[config.mk]
export PLATFORM = ihp-sg13g2
export DESIGN_NAME = wb_trap_ctrl_flat
export DESIGN_NICKNAME = d
export VERILOG_FILES = /design/src/rtl/wb_trap_ctrl_pkg.sv /design/src/rtl/wb_trap_ctrl_if.sv /design/src/rtl/wb_trap_ctrl_trap_prio_enc.sv /design/src/rtl/wb_trap_ctrl.sv /design/src/flat_wrapper.sv
export SDC_FILE = /design/constraint.sdc
export NUM_CORES = 1
export LEC_CHECK = 0
export BUFFER_PORTS_ARGS = -buffer_cell sg13g2_buf_4
export CAP_MARGIN = 20
export CORE_UTILIZATION = 30
export DETAILED_ROUTE_END_ITERATION = 8
export PLACE_DENSITY = 0.57
export SLEW_MARGIN = 20
export SYNTH_ARGS = -nofsm -noshare
export SYNTH_HDL_FRONTEND = slang
export SYNTH_SLANG_ARGS = --single-unit
[constraint.sdc]
create_clock -name clk -period 1.55 [get_ports clk]
set_clock_uncertainty 0.15 [all_clocks]
set_input_delay 0.31 -clock clk [delete_from_list [all_inputs] [get_ports clk]]
set_output_delay 0.31 -clock clk [all_outputs]
set_load 0.02 [all_outputs]
[src/rtl/wb_trap_ctrl_pkg.sv]
// Shared constants and types for the writeback trap/commit sequencer:
// datapath widths, exception cause codes, CSR addresses and FSM states.
package wb_trap_ctrl_pkg;

    localparam int unsigned XLEN     = 32;
    localparam int unsigned PC_WIDTH = 32;

    localparam logic [31:0] CAUSE_IF_MISALIGN = 32'd0;
    localparam logic [31:0] CAUSE_IF_BUS_ERR  = 32'd1;
    localparam logic [31:0] CAUSE_ILGL        = 32'd2;
    localparam logic [31:0] CAUSE_BRK         = 32'd3;
    localparam logic [31:0] CAUSE_ECALL_M     = 32'd11;

    localparam logic [11:0] CSR_MSTATUS = 12'h300;
    localparam logic [11:0] CSR_MEPC    = 12'h341;
    localparam logic [11:0] CSR_MCAUSE  = 12'h342;
    localparam logic [11:0] CSR_MTVAL   = 12'h343;

    localparam int unsigned MSTATUS_MIE_BIT  = 3;
    localparam int unsigned MSTATUS_MPIE_BIT = 7;

    typedef enum logic [1:0] {
        IDLE      = 2'd0,
        TRAP_JUMP = 2'd1,
        MRET_JUMP = 2'd2
    } state_e;

    typedef enum logic {
        MTVAL_ZERO = 1'b0,
        MTVAL_PC   = 1'b1
    } mtval_sel_e;

    // Word-align an address by clearing its two low bits.
    function automatic logic [PC_WIDTH-1:0] word_align(input logic [PC_WIDTH-1:0] addr);
        return {addr[PC_WIDTH-1:2], 2'b00};
    endfunction

endpackage

[src/rtl/wb_trap_ctrl_if.sv]
// Writeback-stage, CSR-write and pipeline-control signals of the trap sequencer.
// The pipeline side uses master; the sequencer itself uses slave.
interface wb_trap_ctrl_if;
    import wb_trap_ctrl_pkg::*;

    logic                wb_valid_i;
    logic [PC_WIDTH-1:0] wb_pc_i;
    logic                wb_if_excp_misalign_i;
    logic                wb_if_excp_bus_err_i;
    logic                wb_id_excp_ilegl_instr_i;
    logic                wb_id_excp_ecall_i;
    logic                wb_id_excp_ebreak_i;
    logic                wb_id_excp_mret_i;
    logic [XLEN-1:0]     mtvec_i;
    logic                csr_wr_en_i;
    logic [11:0]         csr_wr_addr_i;
    logic [XLEN-1:0]     csr_wr_data_i;

    logic                rf_wr_kill_o;
    logic                flush_o;
    logic                stall_o;
    logic                redirect_en_o;
    logic [PC_WIDTH-1:0] redirect_pc_o;
    logic [PC_WIDTH-1:0] mepc_o;
    logic [XLEN-1:0]     mcause_o;
    logic [XLEN-1:0]     mtval_o;
    logic                mstatus_mie_o;
    logic                mstatus_mpie_o;

    modport slave (
        input  wb_valid_i, wb_pc_i, wb_if_excp_misalign_i, wb_if_excp_bus_err_i,
               wb_id_excp_ilegl_instr_i, wb_id_excp_ecall_i, wb_id_excp_ebreak_i,
               wb_id_excp_mret_i, mtvec_i, csr_wr_en_i, csr_wr_addr_i, csr_wr_data_i,
        output rf_wr_kill_o, flush_o, stall_o, redirect_en_o, redirect_pc_o,
               mepc_o, mcause_o, mtval_o, mstatus_mie_o, mstatus_mpie_o
    );

    modport master (
        output wb_valid_i, wb_pc_i, wb_if_excp_misalign_i, wb_if_excp_bus_err_i,
               wb_id_excp_ilegl_instr_i, wb_id_excp_ecall_i, wb_id_excp_ebreak_i,
               wb_id_excp_mret_i, mtvec_i, csr_wr_en_i, csr_wr_addr_i, csr_wr_data_i,
        input  rf_wr_kill_o, flush_o, stall_o, redirect_en_o, redirect_pc_o,
               mepc_o, mcause_o, mtval_o, mstatus_mie_o, mstatus_mpie_o
    );

endinterface

[src/rtl/wb_trap_ctrl_trap_prio_enc.sv]
// Fixed-priority encoder over the WB exception flags: picks the single
// highest-priority event and reports its cause code and mtval source.
module trap_prio_enc
    import wb_trap_ctrl_pkg::*;
#(
    parameter int unsigned TRAP_CAUSE_W = 4
) (
    input  logic                    valid_i,
    input  logic                    if_misalign_i,
    input  logic                    if_bus_err_i,
    input  logic                    ilegl_instr_i,
    input  logic                    ecall_i,
    input  logic                    ebreak_i,
    input  logic                    mret_i,
    output logic                    trap_vld_o,
    output logic                    is_mret_o,
    output logic [TRAP_CAUSE_W-1:0] cause_o,
    output mtval_sel_e              mtval_sel_o
);

    // NOTE: every output gets a default before the if-chain so no path
    // leaves a value unassigned, which would otherwise infer a latch.
    always_comb begin
        trap_vld_o  = valid_i & (if_misalign_i | if_bus_err_i | ilegl_instr_i |
                                 ecall_i | ebreak_i | mret_i);
        is_mret_o   = 1'b0;
        cause_o     = '0;
        mtval_sel_o = MTVAL_ZERO;

        if (if_misalign_i) begin
            cause_o     = CAUSE_IF_MISALIGN[TRAP_CAUSE_W-1:0];
            mtval_sel_o = MTVAL_PC;
        end else if (if_bus_err_i) begin
            cause_o     = CAUSE_IF_BUS_ERR[TRAP_CAUSE_W-1:0];
            mtval_sel_o = MTVAL_PC;
        end else if (ilegl_instr_i) begin
            cause_o = CAUSE_ILGL[TRAP_CAUSE_W-1:0];
        end else if (ebreak_i) begin
            cause_o = CAUSE_BRK[TRAP_CAUSE_W-1:0];
        end else if (ecall_i) begin
            cause_o = CAUSE_ECALL_M[TRAP_CAUSE_W-1:0];
        end else if (mret_i) begin
            is_mret_o = 1'b1;
        end
    end

endmodule

[src/rtl/wb_trap_ctrl.sv]
// Writeback trap/commit sequencer: kills faulting writes, flushes the pipe,
// updates the machine trap CSRs and redirects fetch to mtvec or mepc.
module wb_trap_ctrl
    import wb_trap_ctrl_pkg::*;
#(
    parameter int unsigned TRAP_CAUSE_W = 4
) (
    input  logic           clk,
    input  logic           rst,
    wb_trap_ctrl_if.slave  bus
);

    logic                    trap_vld;
    logic                    is_mret;
    logic [TRAP_CAUSE_W-1:0] trap_cause;
    mtval_sel_e              mtval_sel;

    state_e                  state_q, state_d;
    logic [PC_WIDTH-1:0]     mepc_q, mepc_d;
    logic [TRAP_CAUSE_W-1:0] mcause_q, mcause_d;
    logic [XLEN-1:0]         mtval_q, mtval_d;
    logic                    mie_q, mie_d;
    logic                    mpie_q, mpie_d;
    logic                    redirect_en_q, redirect_en_d;
    logic [PC_WIDTH-1:0]     redirect_pc_q, redirect_pc_d;

    trap_prio_enc #(.TRAP_CAUSE_W(TRAP_CAUSE_W)) u_prio_enc (
        .valid_i       (bus.wb_valid_i),
        .if_misalign_i (bus.wb_if_excp_misalign_i),
        .if_bus_err_i  (bus.wb_if_excp_bus_err_i),
        .ilegl_instr_i (bus.wb_id_excp_ilegl_instr_i),
        .ecall_i       (bus.wb_id_excp_ecall_i),
        .ebreak_i      (bus.wb_id_excp_ebreak_i),
        .mret_i        (bus.wb_id_excp_mret_i),
        .trap_vld_o    (trap_vld),
        .is_mret_o     (is_mret),
        .cause_o       (trap_cause),
        .mtval_sel_o   (mtval_sel)
    );

    always_comb begin
        state_d          = state_q;
        mepc_d           = mepc_q;
        mcause_d         = mcause_q;
        mtval_d          = mtval_q;
        mie_d            = mie_q;
        mpie_d           = mpie_q;
        redirect_en_d    = 1'b0;
        redirect_pc_d    = redirect_pc_q;
        bus.rf_wr_kill_o = 1'b0;
        bus.flush_o      = 1'b0;
        bus.stall_o      = 1'b0;

        unique case (state_q)
            IDLE: begin
                if (trap_vld) begin
                    bus.rf_wr_kill_o = 1'b1;
                    bus.flush_o      = 1'b1;
                    bus.stall_o      = 1'b1;
                    redirect_en_d    = 1'b1;
                    if (is_mret) begin
                        // mepc as committed before this cycle is the return target.
                        redirect_pc_d = mepc_q;
                        mie_d         = mpie_q;
                        mpie_d        = 1'b1;
                        state_d       = MRET_JUMP;
                    end else begin
                        redirect_pc_d = word_align(bus.mtvec_i[PC_WIDTH-1:0]);
                        mepc_d        = word_align(bus.wb_pc_i);
                        mcause_d      = trap_cause;
                        mtval_d       = (mtval_sel == MTVAL_PC) ? XLEN'(bus.wb_pc_i) : '0;
                        mpie_d        = mie_q;
                        mie_d         = 1'b0;
                        state_d       = TRAP_JUMP;
                    end
                end else if (bus.csr_wr_en_i) begin
                    // A triggering trap above takes precedence; the write is then dropped.
                    unique case (bus.csr_wr_addr_i)
                        CSR_MSTATUS: begin
                            mie_d  = bus.csr_wr_data_i[MSTATUS_MIE_BIT];
                            mpie_d = bus.csr_wr_data_i[MSTATUS_MPIE_BIT];
                        end
                        CSR_MEPC:   mepc_d   = word_align(bus.csr_wr_data_i[PC_WIDTH-1:0]);
                        CSR_MCAUSE: mcause_d = bus.csr_wr_data_i[TRAP_CAUSE_W-1:0];
                        CSR_MTVAL:  mtval_d  = bus.csr_wr_data_i;
                        default: ;
                    endcase
                end
            end
            TRAP_JUMP, MRET_JUMP: begin
                bus.flush_o = 1'b1;
                bus.stall_o = 1'b1;
                state_d     = IDLE;
            end
            default: state_d = IDLE;
        endcase
    end

    // NOTE: state is updated with non-blocking assignments so every flop
    // samples the pre-edge value of its neighbours, matching real hardware.
    always_ff @(posedge clk) begin
        if (rst) begin
            state_q       <= IDLE;
            mepc_q        <= '0;
            mcause_q      <= '0;
            mtval_q       <= '0;
            mie_q         <= 1'b0;
            mpie_q        <= 1'b0;
            redirect_en_q <= 1'b0;
            redirect_pc_q <= '0;
        end else begin
            state_q       <= state_d;
            mepc_q        <= mepc_d;
            mcause_q      <= mcause_d;
            mtval_q       <= mtval_d;
            mie_q         <= mie_d;
            mpie_q        <= mpie_d;
            redirect_en_q <= redirect_en_d;
            redirect_pc_q <= redirect_pc_d;
        end
    end

    // A reset landing in the jump cycle must not let the redirect escape.
    assign bus.redirect_en_o  = redirect_en_q & ~rst;
    assign bus.redirect_pc_o  = redirect_pc_q;
    assign bus.mepc_o         = mepc_q;
    assign bus.mcause_o       = {{(XLEN-TRAP_CAUSE_W){1'b0}}, mcause_q};
    assign bus.mtval_o        = mtval_q;
    assign bus.mstatus_mie_o  = mie_q;
    assign bus.mstatus_mpie_o = mpie_q;

endmodule

[src/flat_wrapper.sv]
// flat-port wrapper written by rule: the top's interface ports become plain ports
module wb_trap_ctrl_flat import wb_trap_ctrl_pkg::*;
#(
    parameter int unsigned TRAP_CAUSE_W = 4
)
  (clk, rst, bus_wb_valid_i, bus_wb_pc_i, bus_wb_if_excp_misalign_i, bus_wb_if_excp_bus_err_i, bus_wb_id_excp_ilegl_instr_i, bus_wb_id_excp_ecall_i, bus_wb_id_excp_ebreak_i, bus_wb_id_excp_mret_i, bus_mtvec_i, bus_csr_wr_en_i, bus_csr_wr_addr_i, bus_csr_wr_data_i, bus_rf_wr_kill_o, bus_flush_o, bus_stall_o, bus_redirect_en_o, bus_redirect_pc_o, bus_mepc_o, bus_mcause_o, bus_mtval_o, bus_mstatus_mie_o, bus_mstatus_mpie_o);
  wb_trap_ctrl_if bus_i ();
  input  logic clk;
  input  logic rst;
  input wire logic [$bits(bus_i.wb_valid_i)-1:0] bus_wb_valid_i;
  input wire logic [$bits(bus_i.wb_pc_i)-1:0] bus_wb_pc_i;
  input wire logic [$bits(bus_i.wb_if_excp_misalign_i)-1:0] bus_wb_if_excp_misalign_i;
  input wire logic [$bits(bus_i.wb_if_excp_bus_err_i)-1:0] bus_wb_if_excp_bus_err_i;
  input wire logic [$bits(bus_i.wb_id_excp_ilegl_instr_i)-1:0] bus_wb_id_excp_ilegl_instr_i;
  input wire logic [$bits(bus_i.wb_id_excp_ecall_i)-1:0] bus_wb_id_excp_ecall_i;
  input wire logic [$bits(bus_i.wb_id_excp_ebreak_i)-1:0] bus_wb_id_excp_ebreak_i;
  input wire logic [$bits(bus_i.wb_id_excp_mret_i)-1:0] bus_wb_id_excp_mret_i;
  input wire logic [$bits(bus_i.mtvec_i)-1:0] bus_mtvec_i;
  input wire logic [$bits(bus_i.csr_wr_en_i)-1:0] bus_csr_wr_en_i;
  input wire logic [$bits(bus_i.csr_wr_addr_i)-1:0] bus_csr_wr_addr_i;
  input wire logic [$bits(bus_i.csr_wr_data_i)-1:0] bus_csr_wr_data_i;
  output wire logic [$bits(bus_i.rf_wr_kill_o)-1:0] bus_rf_wr_kill_o;
  output wire logic [$bits(bus_i.flush_o)-1:0] bus_flush_o;
  output wire logic [$bits(bus_i.stall_o)-1:0] bus_stall_o;
  output wire logic [$bits(bus_i.redirect_en_o)-1:0] bus_redirect_en_o;
  output wire logic [$bits(bus_i.redirect_pc_o)-1:0] bus_redirect_pc_o;
  output wire logic [$bits(bus_i.mepc_o)-1:0] bus_mepc_o;
  output wire logic [$bits(bus_i.mcause_o)-1:0] bus_mcause_o;
  output wire logic [$bits(bus_i.mtval_o)-1:0] bus_mtval_o;
  output wire logic [$bits(bus_i.mstatus_mie_o)-1:0] bus_mstatus_mie_o;
  output wire logic [$bits(bus_i.mstatus_mpie_o)-1:0] bus_mstatus_mpie_o;
  assign bus_i.wb_valid_i = bus_wb_valid_i;
  assign bus_i.wb_pc_i = bus_wb_pc_i;
  assign bus_i.wb_if_excp_misalign_i = bus_wb_if_excp_misalign_i;
  assign bus_i.wb_if_excp_bus_err_i = bus_wb_if_excp_bus_err_i;
  assign bus_i.wb_id_excp_ilegl_instr_i = bus_wb_id_excp_ilegl_instr_i;
  assign bus_i.wb_id_excp_ecall_i = bus_wb_id_excp_ecall_i;
  assign bus_i.wb_id_excp_ebreak_i = bus_wb_id_excp_ebreak_i;
  assign bus_i.wb_id_excp_mret_i = bus_wb_id_excp_mret_i;
  assign bus_i.mtvec_i = bus_mtvec_i;
  assign bus_i.csr_wr_en_i = bus_csr_wr_en_i;
  assign bus_i.csr_wr_addr_i = bus_csr_wr_addr_i;
  assign bus_i.csr_wr_data_i = bus_csr_wr_data_i;
  assign bus_rf_wr_kill_o = bus_i.rf_wr_kill_o;
  assign bus_flush_o = bus_i.flush_o;
  assign bus_stall_o = bus_i.stall_o;
  assign bus_redirect_en_o = bus_i.redirect_en_o;
  assign bus_redirect_pc_o = bus_i.redirect_pc_o;
  assign bus_mepc_o = bus_i.mepc_o;
  assign bus_mcause_o = bus_i.mcause_o;
  assign bus_mtval_o = bus_i.mtval_o;
  assign bus_mstatus_mie_o = bus_i.mstatus_mie_o;
  assign bus_mstatus_mpie_o = bus_i.mstatus_mpie_o;
  wb_trap_ctrl #(.TRAP_CAUSE_W(TRAP_CAUSE_W)) u_core (.clk(clk), .rst(rst), .bus(bus_i));
endmodule
==> impl_metrics.ini, run 1 <==
[worst_setup_path]
reg2reg_to = u_core.bus.mepc_o[2]$_SDFFE_PP0P_
rr_startpoint = u_core.state_q[1]$_SDFFE_PP0P_
critPathMaxStageDelay_ns = 0.14
critPathBufInv = 3
cp_top_family = buffers and inverters
cp_common_cell = buf_4
end_kind = output pin
ff2ff_path_depth = 6
cp_num_cells = 7
crit_slowest_cell = a21oi_2
cp_max_fo = 4
cp.required_ns = 1.09
cp_cell_sequence = buf_4 -> nor3_2 -> a21oi_2 -> buf_1 -> nor2_1 -> a21oi_1 -> buf_4
worstPathArrival_ns = 0.99
startpoint_type = input port
r2r_slack_ns = 0.28
path_class = input port to output pin

[layout]
mostFrequentLayoutCell = buf_4
drive_gt1_share_pct = 38.70
nets = 1171
area_growth_pct = 43.98
most-common-layout-cells = 234 x buf_4, 101 x dfrbpq_1, 101 x tiehi
n_antenna_cell = 0
design_area_um2 = 16840
fill_cells = 2326

[logic_synthesis]
yosys_warnings = 1
synth_top_flop_cell = dfrbpq_1
ys_types = 34
synth-seq-cells = 101
syn_area_um2 = 11700
netlist_instances = 649
ys_seq_area_share_pct = 42.31
syn_area_per_cell_um2 = 18.02

[run_status]
status = finished with violations
violations = max-fanout violations

[global_routing]
first_global_vias = 6056
gr-usage-all-layers_pct = 7.877
antenna_found_initial = 0
grt_pass1_wl_um = 46410
grt_max_degree = 17
grt_overflow_total = 0

[power_and_ir_drop]
leakage_nw = 1446
p_per_area_nw_per_um2 = 456.1
ir_worst_vdd_mv = 9.093

[floorplan]
rows = 51
die_w_um = 232.4
ios = 252
core_um2 = 37940
initial_core_util_pct = 30.83
die_h_um = 232.4
dieArea_um2 = 54030
tap_cells = 0

[sta]
setup-violations-final = 0
tightest_slew_ns = 0.2344
fmax_mhz = 691.7
maxSlewHeadroom_pct = 90.65
min_period_over_period_pct = 93.27
final-hold-violation-count = 0
drv_slew = 0
setup-tns-final_ns = 0
period_needed_ns = 1.446
drv_fanout = 1
rsz0062_at_grt = no

[routing]
drt-wirelength-per-cell_um = 30.55
via_count = 5624
first_pass_iters = 4
post-route-drc-count = 0
final_antenna_net_count = 0
wl_um = 32450
dr_wl_metal4_um = 944
routed_via_density = 5.296
metal2Wirelength_um = 17440
wl_metal3_um = 14060
drt_iter0_drc = 320

[placement]
portBuffers = 217
gp_congestion = 0.5262
hpwl_um = 27720
place_area_um2 = 16010

[cts]
clock_latency_ns = 0.30
htree_levels = 4
clock_sinks = 101
cts_buffer_depth = 2
cts_tree = built
hold_buffers = 0
clk_pin_slew_worst_paths_ns = 0.03
cts_buffers = 17
clock_tree.root_cell = buf_8

[hold_path]
whs_path_depth = 2
whs_endpoint = u_core.redirect_en_q$_SDFF_PP0_
hold_start = rst
hold_class = input port to flip-flop

[flow_run]
maxCapViolCount = 0
cells by family (layout without fill, tap and decap cells):
kind of cell / count (synthesis) / after routing / share of synthesized area (%)
and+or+nand+nor: 256 / 256 / 23.30
AOI/OAI and AO/OA: 124 / 124 / 12.29
buffers and inverters: 106 / 388 / 12.66
DFF: 101 / 101 / 42.31
muxes: 60 / 60 / 9.309
other: 2 / 133 / 0.1241
report_power, final:
part	switching [W]	internal [W]	total, W
Clock	0.000830	0.00157	0.00240
Sequential	0.0000998	0.00377	0.00387
Combinational	0.000690	0.000720	0.00141
Total	0.00162	0.00606	0.00768
cells in the mapped netlist (2+ instances only):
cell      number  area, µm²
buf_2         14      127.0
buf_16        11      499.0
nor2b_1        3      27.22
nor3_2        50      816.5
nand3_1        3      27.22
buf_4          7      101.6
buf_8         14      330.2
nor2_1        72      522.5
a21oi_2       43      624.2
inv_1          7      38.10
and3_1        33      419.1
nand2_1        2      14.52
or2_1          2      18.14
a21o_1         4      50.80
a21oi_1       32      290.3
o21ai_1       11      99.79
or4_1          2      29.03
buf_1         52      377.4
or3_1          4      50.80
nor3_1        75      680.4
a22oi_1       33      358.0
nor4_1         3      32.66
and2_1         2      18.14
dfrbpq_1     101       4948
mux2_1        60       1089
registers in the layout, indices dropped and copies added, names as in the netlist:
name,flops
u_core.bus.mepc_o,30
u_core.bus.mstatus_mie_o,1
u_core.bus.mstatus_mpie_o,1
u_core.bus.mtval_o,32
u_core.bus.redirect_pc_o,30
u_core.mcause_q,4
u_core.redirect_en_q,1
u_core.state_q,2
layout make-up:
class	instances	area [µm²]	area share, %
Tie cell	133	965.3	5.732
Clock buffer	17	749.3	4.450
Timing Repair Buffer	352	4806	28.54
Clock inverter	11	59.88	0.3556
Inverter	8	50.80	0.3017
Sequential cell	101	4948	29.38
Multi-Input combinational cell	440	5260	31.24
per-layer routing:
| metal | track usage [%] | part of all wire (%) |
|---|---|---|
| Metal2 | 20.00 | 54 |
| Metal3 | 12.31 | 43 |
| Metal4 | 0 | 2.9 |
| Metal5 | 0 | 0 |
repair_timing:
action | CTS | global route
setup endpoints to repair | 1 | 3
setup buffers | 1 | 0
resized for setup | 1 | 3
hold endpoints to repair | 0 | 0
pin swaps | 0 | 0
through the flow:
stage | util, % | worst slack (ns) | power, W | hold WS (ns) | instances
after detailed placement | 42.20 | -0.05801 | 0.005322 | 0.1351 | 1033
after global placement | 42.20 | -0.06091 | 0.005313 | 0.1331 | 1033
after floorplan | - | 0.02328 | 0.004695 | 0.1732 | 780
after CTS | 44.36 | 0.02908 | 0.007759 | 0.03564 | 1062
after global routing | 44.39 | 0.02083 | 0.007984 | 0.04649 | 1062
final | 44.39 | 0.1044 | 0.007681 | 0.05804 | 1062
how the worst max path moves through the flow:
stage                                   start                             endpoint  slack (ns)
3_5_place_dp           bus_wb_id_excp_ecall_i  u_core.bus.mtval_o[25]$_SDFFE_PP0P_       -0.06
4_1_cts        u_core.state_q[1]$_SDFFE_PP0P_                     bus_rf_wr_kill_o        0.03
6_report             bus_wb_if_excp_bus_err_i                          bus_stall_o        0.10
5_1_grt              bus_wb_if_excp_bus_err_i                          bus_stall_o        0.02
3_3_place_gp           bus_wb_id_excp_ecall_i  u_core.bus.mtval_o[25]$_SDFFE_PP0P_       -0.06
2_1_floorplan                  bus_wb_valid_i                          bus_stall_o        0.02
(Power assumes the default switching activity.)
==> run 2: changes to the inputs <==
Settings changed: CORE_MARGIN set to 35.
==> impl_metrics.ini, run 2 (same netlist as run 1, synthesis figures left out) <==
[run_status]
status = finished with violations
violations = max-fanout violations

[placement]
dpl.cell_count = 1034
gp_congestion = 0.5399
hpwl_um = 32050
place_area_um2 = 15950
portBuffers = 217

[cts]
cts_buffer_depth = 2
cts_tree = built
clock_latency_ns = 0.31
clock_tree.root_cell = buf_8
clk_pin_slew_worst_paths_ns = 0.03
cts_buffers = 17
htree_levels = 4
hold_buffers = 0
clock_sinks = 101

[routing]
final_antenna_net_count = 0
drt_iter0_drc = 270
post-route-drc-count = 0
via_count = 5649
first_pass_iters = 4
drt-wirelength-per-cell_um = 34.85
wl_um = 37010
routed_via_density = 5.319

[power_and_ir_drop]
p_seq_share_pct = 50.4
swShare_pct = 21.32
leakage_nw = 1449
intPower_w = 0.006044
pwr-share-comb_pct = 18.4
power.total_w = 0.007684
p_per_area_nw_per_um2 = 458.1
ir_worst_vdd_mv = 6.121
clkPwrFrac_pct = 31.2
p_switching_w = 0.001638

[global_routing]
grt_overflow_total = 0
gr-usage-all-layers_pct = 6.792
grt_pass1_wl_um = 51950
antenna_found_initial = 0
grt_max_degree = 17
first_global_vias = 6231

[sta]
rsz0062_at_grt = no
fmax_mhz = 701.1
drv_slew = 0
setup-violations-final = 0
hold_ws_ns = 0.05246
tightest_slew_ns = 0.2774
final-hold-violation-count = 0
drv_fanout = 1
min_period_over_period_pct = 92.03
period_needed_ns = 1.426
maxSlewHeadroom_pct = 88.94

[worst_setup_path]
ff2ff_path_depth = 7
r2r_slack_ns = 0.21
critPathMaxStageDelay_ns = 0.17
reg2reg_to = u_core.bus.mepc_o[10]$_SDFFE_PP0P_
cp_cell_sequence = or2_2 -> nand2b_2 -> inv_4 -> buf_4
crit_slowest_cell = dfrbpq_1
end_kind = output pin
cp_max_fo = 6
startpoint_type = flip-flop
crit_end = bus_rf_wr_kill_o
rr_startpoint = u_core.state_q[0]$_SDFFE_PP0P_
critical_path.startpoint = u_core.state_q[0]$_SDFFE_PP0P_
cp.required_ns = 1.09
path_class = flip-flop to output pin
worstPathArrival_ns = 0.97

[layout]
largest_reg_flops = 32
drive_gt1_share_pct = 38.14
design_area_um2 = 16770
nets = 1171
n_antenna_cell = 0
most-common-layout-cells = 236 x buf_4, 101 x dfrbpq_1, 101 x tiehi
mostFrequentLayoutCell = buf_4
area_growth_pct = 43.42
fin_cells = 1062

[floorplan]
ios = 252
dieArea_um2 = 71530
die_w_um = 267.4
tap_cells = 0
die_h_um = 267.4
core_um2 = 38030
rows = 51
initial_core_util_pct = 30.75

[hold_path]
hold_class = input port to flip-flop

[flow_run]
maxCapViolCount = 0
==> run 2: timing repair <==
item                       in CTS  in global routing
setup buffers                   0                  0
pin swaps                       0                  1
gates cloned                    0                  0
gates resized for setup         2                  2
setup endpoints to repair       1                  3
==> run 2: per-layer routing <==
metal	GRT usage, %	up-vias	routed length [µm]
Metal4	0	0	746
Metal5	0	-	0
Metal2	17.62	2547	20800
Metal3	10.29	44	15460
Metal1	-	3058	-
==> run 2: area by class of cell <==
| class | instances | area (µm²) |
|---|---|---|
| Tie cell | 133 | 965.3 |
| Clock inverter | 11 | 59.88 |
| Multi-Input combinational cell | 440 | 5260 |
| Inverter | 8 | 50.80 |
| Timing Repair Buffer | 352 | 4741 |
| Clock buffer | 17 | 749.3 |
| Fill cell | 2358 | 21260 |
| Sequential cell | 101 | 4948 |
==> run 2: how the worst min path moves through the flow <==
stage                                        start                             endpoint  slack [ns]  cells past startpoint
2_1_floorplan  u_core.bus.mtval_o[12]$_SDFFE_PP0P_  u_core.bus.mtval_o[12]$_SDFFE_PP0P_        0.17                      2
3_3_place_gp   u_core.bus.mtval_o[23]$_SDFFE_PP0P_  u_core.bus.mtval_o[23]$_SDFFE_PP0P_        0.13                      2
3_5_place_dp   u_core.bus.mtval_o[14]$_SDFFE_PP0P_  u_core.bus.mtval_o[14]$_SDFFE_PP0P_        0.14                      2
4_1_cts                       bus_csr_wr_data_i[2]      u_core.mcause_q[2]$_SDFFE_PP0P_        0.03                      3
5_1_grt                       bus_csr_wr_data_i[2]      u_core.mcause_q[2]$_SDFFE_PP0P_        0.05                      3
6_report                      bus_csr_wr_data_i[2]      u_core.mcause_q[2]$_SDFFE_PP0P_        0.05                      3
==> run 2: critical path: cells and delay by family, from the launching register on <==
family / cells / cell delay [ns]
DFF: 1 / 0.17
and+or+nand+nor: 2 / 0.31
buffers and inverters: 2 / 0.17
==> run 2: stage by stage <==
step / setup TNS, ns / worst slack [ns] / util (%)
detailed placement: -2.746 / -0.07531 / 41.94
floorplan: 0 / 0.02328 / -
finish: 0 / 0.1236 / 44.11
global route: 0 / 0.002820 / 44.11
CTS: 0 / 0.02714 / 44.09
global placement: -2.400 / -0.07748 / 41.94
==> run 2: power by group through the flow <==
| stage | logic, W | registers [W] | clock network, W |
|---|---|---|---|
| after floorplan | 0.000715 | 0.00398 | 0 |
| after global placement | 0.00141 | 0.00391 | 0 |
| after detailed placement | 0.00142 | 0.00391 | 0 |
| after CTS | 0.00143 | 0.00388 | 0.00246 |
| after global routing | 0.00154 | 0.00389 | 0.00257 |
| final | 0.00141 | 0.00387 | 0.00240 |
==> run 3: changes to the inputs <==
--- a/config.mk
+++ b/config.mk
@@ -9,7 +9,7 @@
 export CAP_MARGIN = 20
 export CORE_MARGIN = 35
-export CORE_UTILIZATION = 30
+export CORE_UTILIZATION = 40
 export DETAILED_ROUTE_END_ITERATION = 8
-export PLACE_DENSITY = 0.57
+export PLACE_DENSITY = 0.71
 export SLEW_MARGIN = 20
 export SYNTH_ARGS = -nofsm -noshare
--- a/constraint.sdc
+++ b/constraint.sdc
@@ -3,3 +3,3 @@
 set_input_delay 0.31 -clock clk [delete_from_list [all_inputs] [get_ports clk]]
 set_output_delay 0.31 -clock clk [all_outputs]
-set_load 0.02 [all_outputs]
+set_load 0.01 [all_outputs]
==> impl_metrics.ini, run 3 (same netlist as run 1, synthesis figures left out) <==
[sta]
drv_slew = 0
period_needed_ns = 1.444
setup-violations-final = 0
drv_fanout = 1
final-hold-violation-count = 0
maxSlewHeadroom_pct = 89.68
tightest_slew_ns = 0.2589
min_period_over_period_pct = 93.17
fmax_mhz = 692.5
setup-tns-final_ns = 0
setup_ws_ns = 0.1059

[run_status]
status = finished with violations
violations = max-fanout violations

[global_routing]
grt_overflow_total = 0
gr-usage-all-layers_pct = 7.817
first_global_vias = 6244
antenna_found_initial = 0
grt_max_degree = 17
grt_pass1_wl_um = 49340

[power_and_ir_drop]
leakage_nw = 860.9
ir_worst_vdd_mv = 6.315
power.total_w = 0.007551
p_per_area_nw_per_um2 = 451.4

[floorplan]
ios = 252
initial_core_util_pct = 41.15
dieArea_um2 = 58080
die_w_um = 241.0
tap_cells = 0
core_um2 = 28420
rows = 44
die_h_um = 241.0

[worst_setup_path]
reg2reg_to = u_core.bus.mepc_o[18]$_SDFFE_PP0P_
ff2ff_path_depth = 6
end_kind = output pin
startpoint_type = flip-flop
cp.required_ns = 1.09
rr_startpoint = u_core.state_q[1]$_SDFFE_PP0P_
worstPathArrival_ns = 0.98
r2r_slack_ns = 0.23
path_class = flip-flop to output pin
critical_path.startpoint = u_core.state_q[1]$_SDFFE_PP0P_
cp_max_fo = 6

[cts]
cts_buffers = 17
clock_sinks = 101
clock_tree.root_cell = buf_8
clk_pin_slew_worst_paths_ns = 0.03
clock_latency_ns = 0.30
cts_buffer_depth = 2
cts_tree = built
htree_levels = 4
hold_buffers = 0

[hold_path]
hold_class = input port to flip-flop
whs_endpoint = u_core.mcause_q[2]$_SDFFE_PP0P_
hold_start = bus_csr_wr_data_i[2]
whs_path_depth = 3

[routing]
routed_via_density = 5.406
wl_um = 34880
dr_wl_metal4_um = 1068
drt-wirelength-per-cell_um = 32.84
wl_metal3_um = 14480
drt_iter0_drc = 355
metal2Wirelength_um = 19330
post-route-drc-count = 0
final_antenna_net_count = 0
via_count = 5741
first_pass_iters = 4

[placement]
place_ws_ns = -0.06115
portBuffers = 217
hpwl_um = 30170
gp_congestion = 0.5306

[layout]
most-common-layout-cells = 240 x buf_4, 101 x dfrbpq_1, 101 x tiehi
mostFrequentLayoutCell = buf_4
n_antenna_cell = 0
nets = 1171
drive_gt1_share_pct = 37.85
area_growth_pct = 43.03
largest_reg_flops = 32

[flow_run]
maxCapViolCount = 0
[run 3: worst max-delay path, cell delays in order, from the launching register on]
cell and delay [ns]:
dfrbpq_1 0.18, or2_2 0.18, nand2b_2 0.13, inv_2 0.07, buf_4 0.12
[run 3: what timing repair did]
action                     4_1_cts  5_1_grt
resized for setup                1        2
setup buffers                    1        0
setup endpoints to repair        1        1
[run 3: layer usage]
layer | track usage, % | vias up | part of all wire (%)
Metal1 | - | 3037 | -
Metal2 | 20.08 | 2597 | 55
Metal3 | 11.79 | 107 | 42
Metal4 | 0.2731 | 0 | 3.1
Metal5 | 0 | - | 0
[run 3: per-stage QoR]
step / std cells / hold slack, ns / area, µm² / util, %
floorplan: 780 / 0.1412 / 12650 / -
global placement: 1033 / 0.1301 / 15900 / 55.96
detailed placement: 1033 / 0.1305 / 15900 / 55.96
CTS: 1062 / 0.04520 / 16720 / 58.84
global route: 1062 / 0.05133 / 16730 / 58.86
finish: 1062 / 0.06281 / 16730 / 58.86
[run 3: how the worst max path moves through the flow]
stage / cells past startpoint / endpoint / slack [ns]
3_5_place_dp: 8 / u_core.bus.mepc_o[18]$_SDFFE_PP0P_ / -0.06
4_1_cts: 4 / bus_rf_wr_kill_o / 0.03
6_report: 4 / bus_rf_wr_kill_o / 0.11
3_3_place_gp: 7 / u_core.bus.mtval_o[9]$_SDFFE_PP0P_ / -0.05
2_1_floorplan: 7 / bus_stall_o / 0.11
5_1_grt: 4 / bus_rf_wr_kill_o / -0.0006
[run 3: cell type report]
class | count | area, µm²
clock buffers | 17 | 749.3
flip-flops and latches | 101 | 4948
repair buffers | 352 | 4699
inverters | 8 | 47.17
tie cells | 133 | 965.3
clock inverters | 11 | 59.88
fillers | 1540 | 11690
multi-input cells | 440 | 5260
[run 3: power breakdown]
group | internal, W | switching (W)
clock | 0.00157 | 0.000798
combinational | 0.000702 | 0.000615
sequential | 0.00377 | 0.0000976
total | 0.00604 | 0.00151
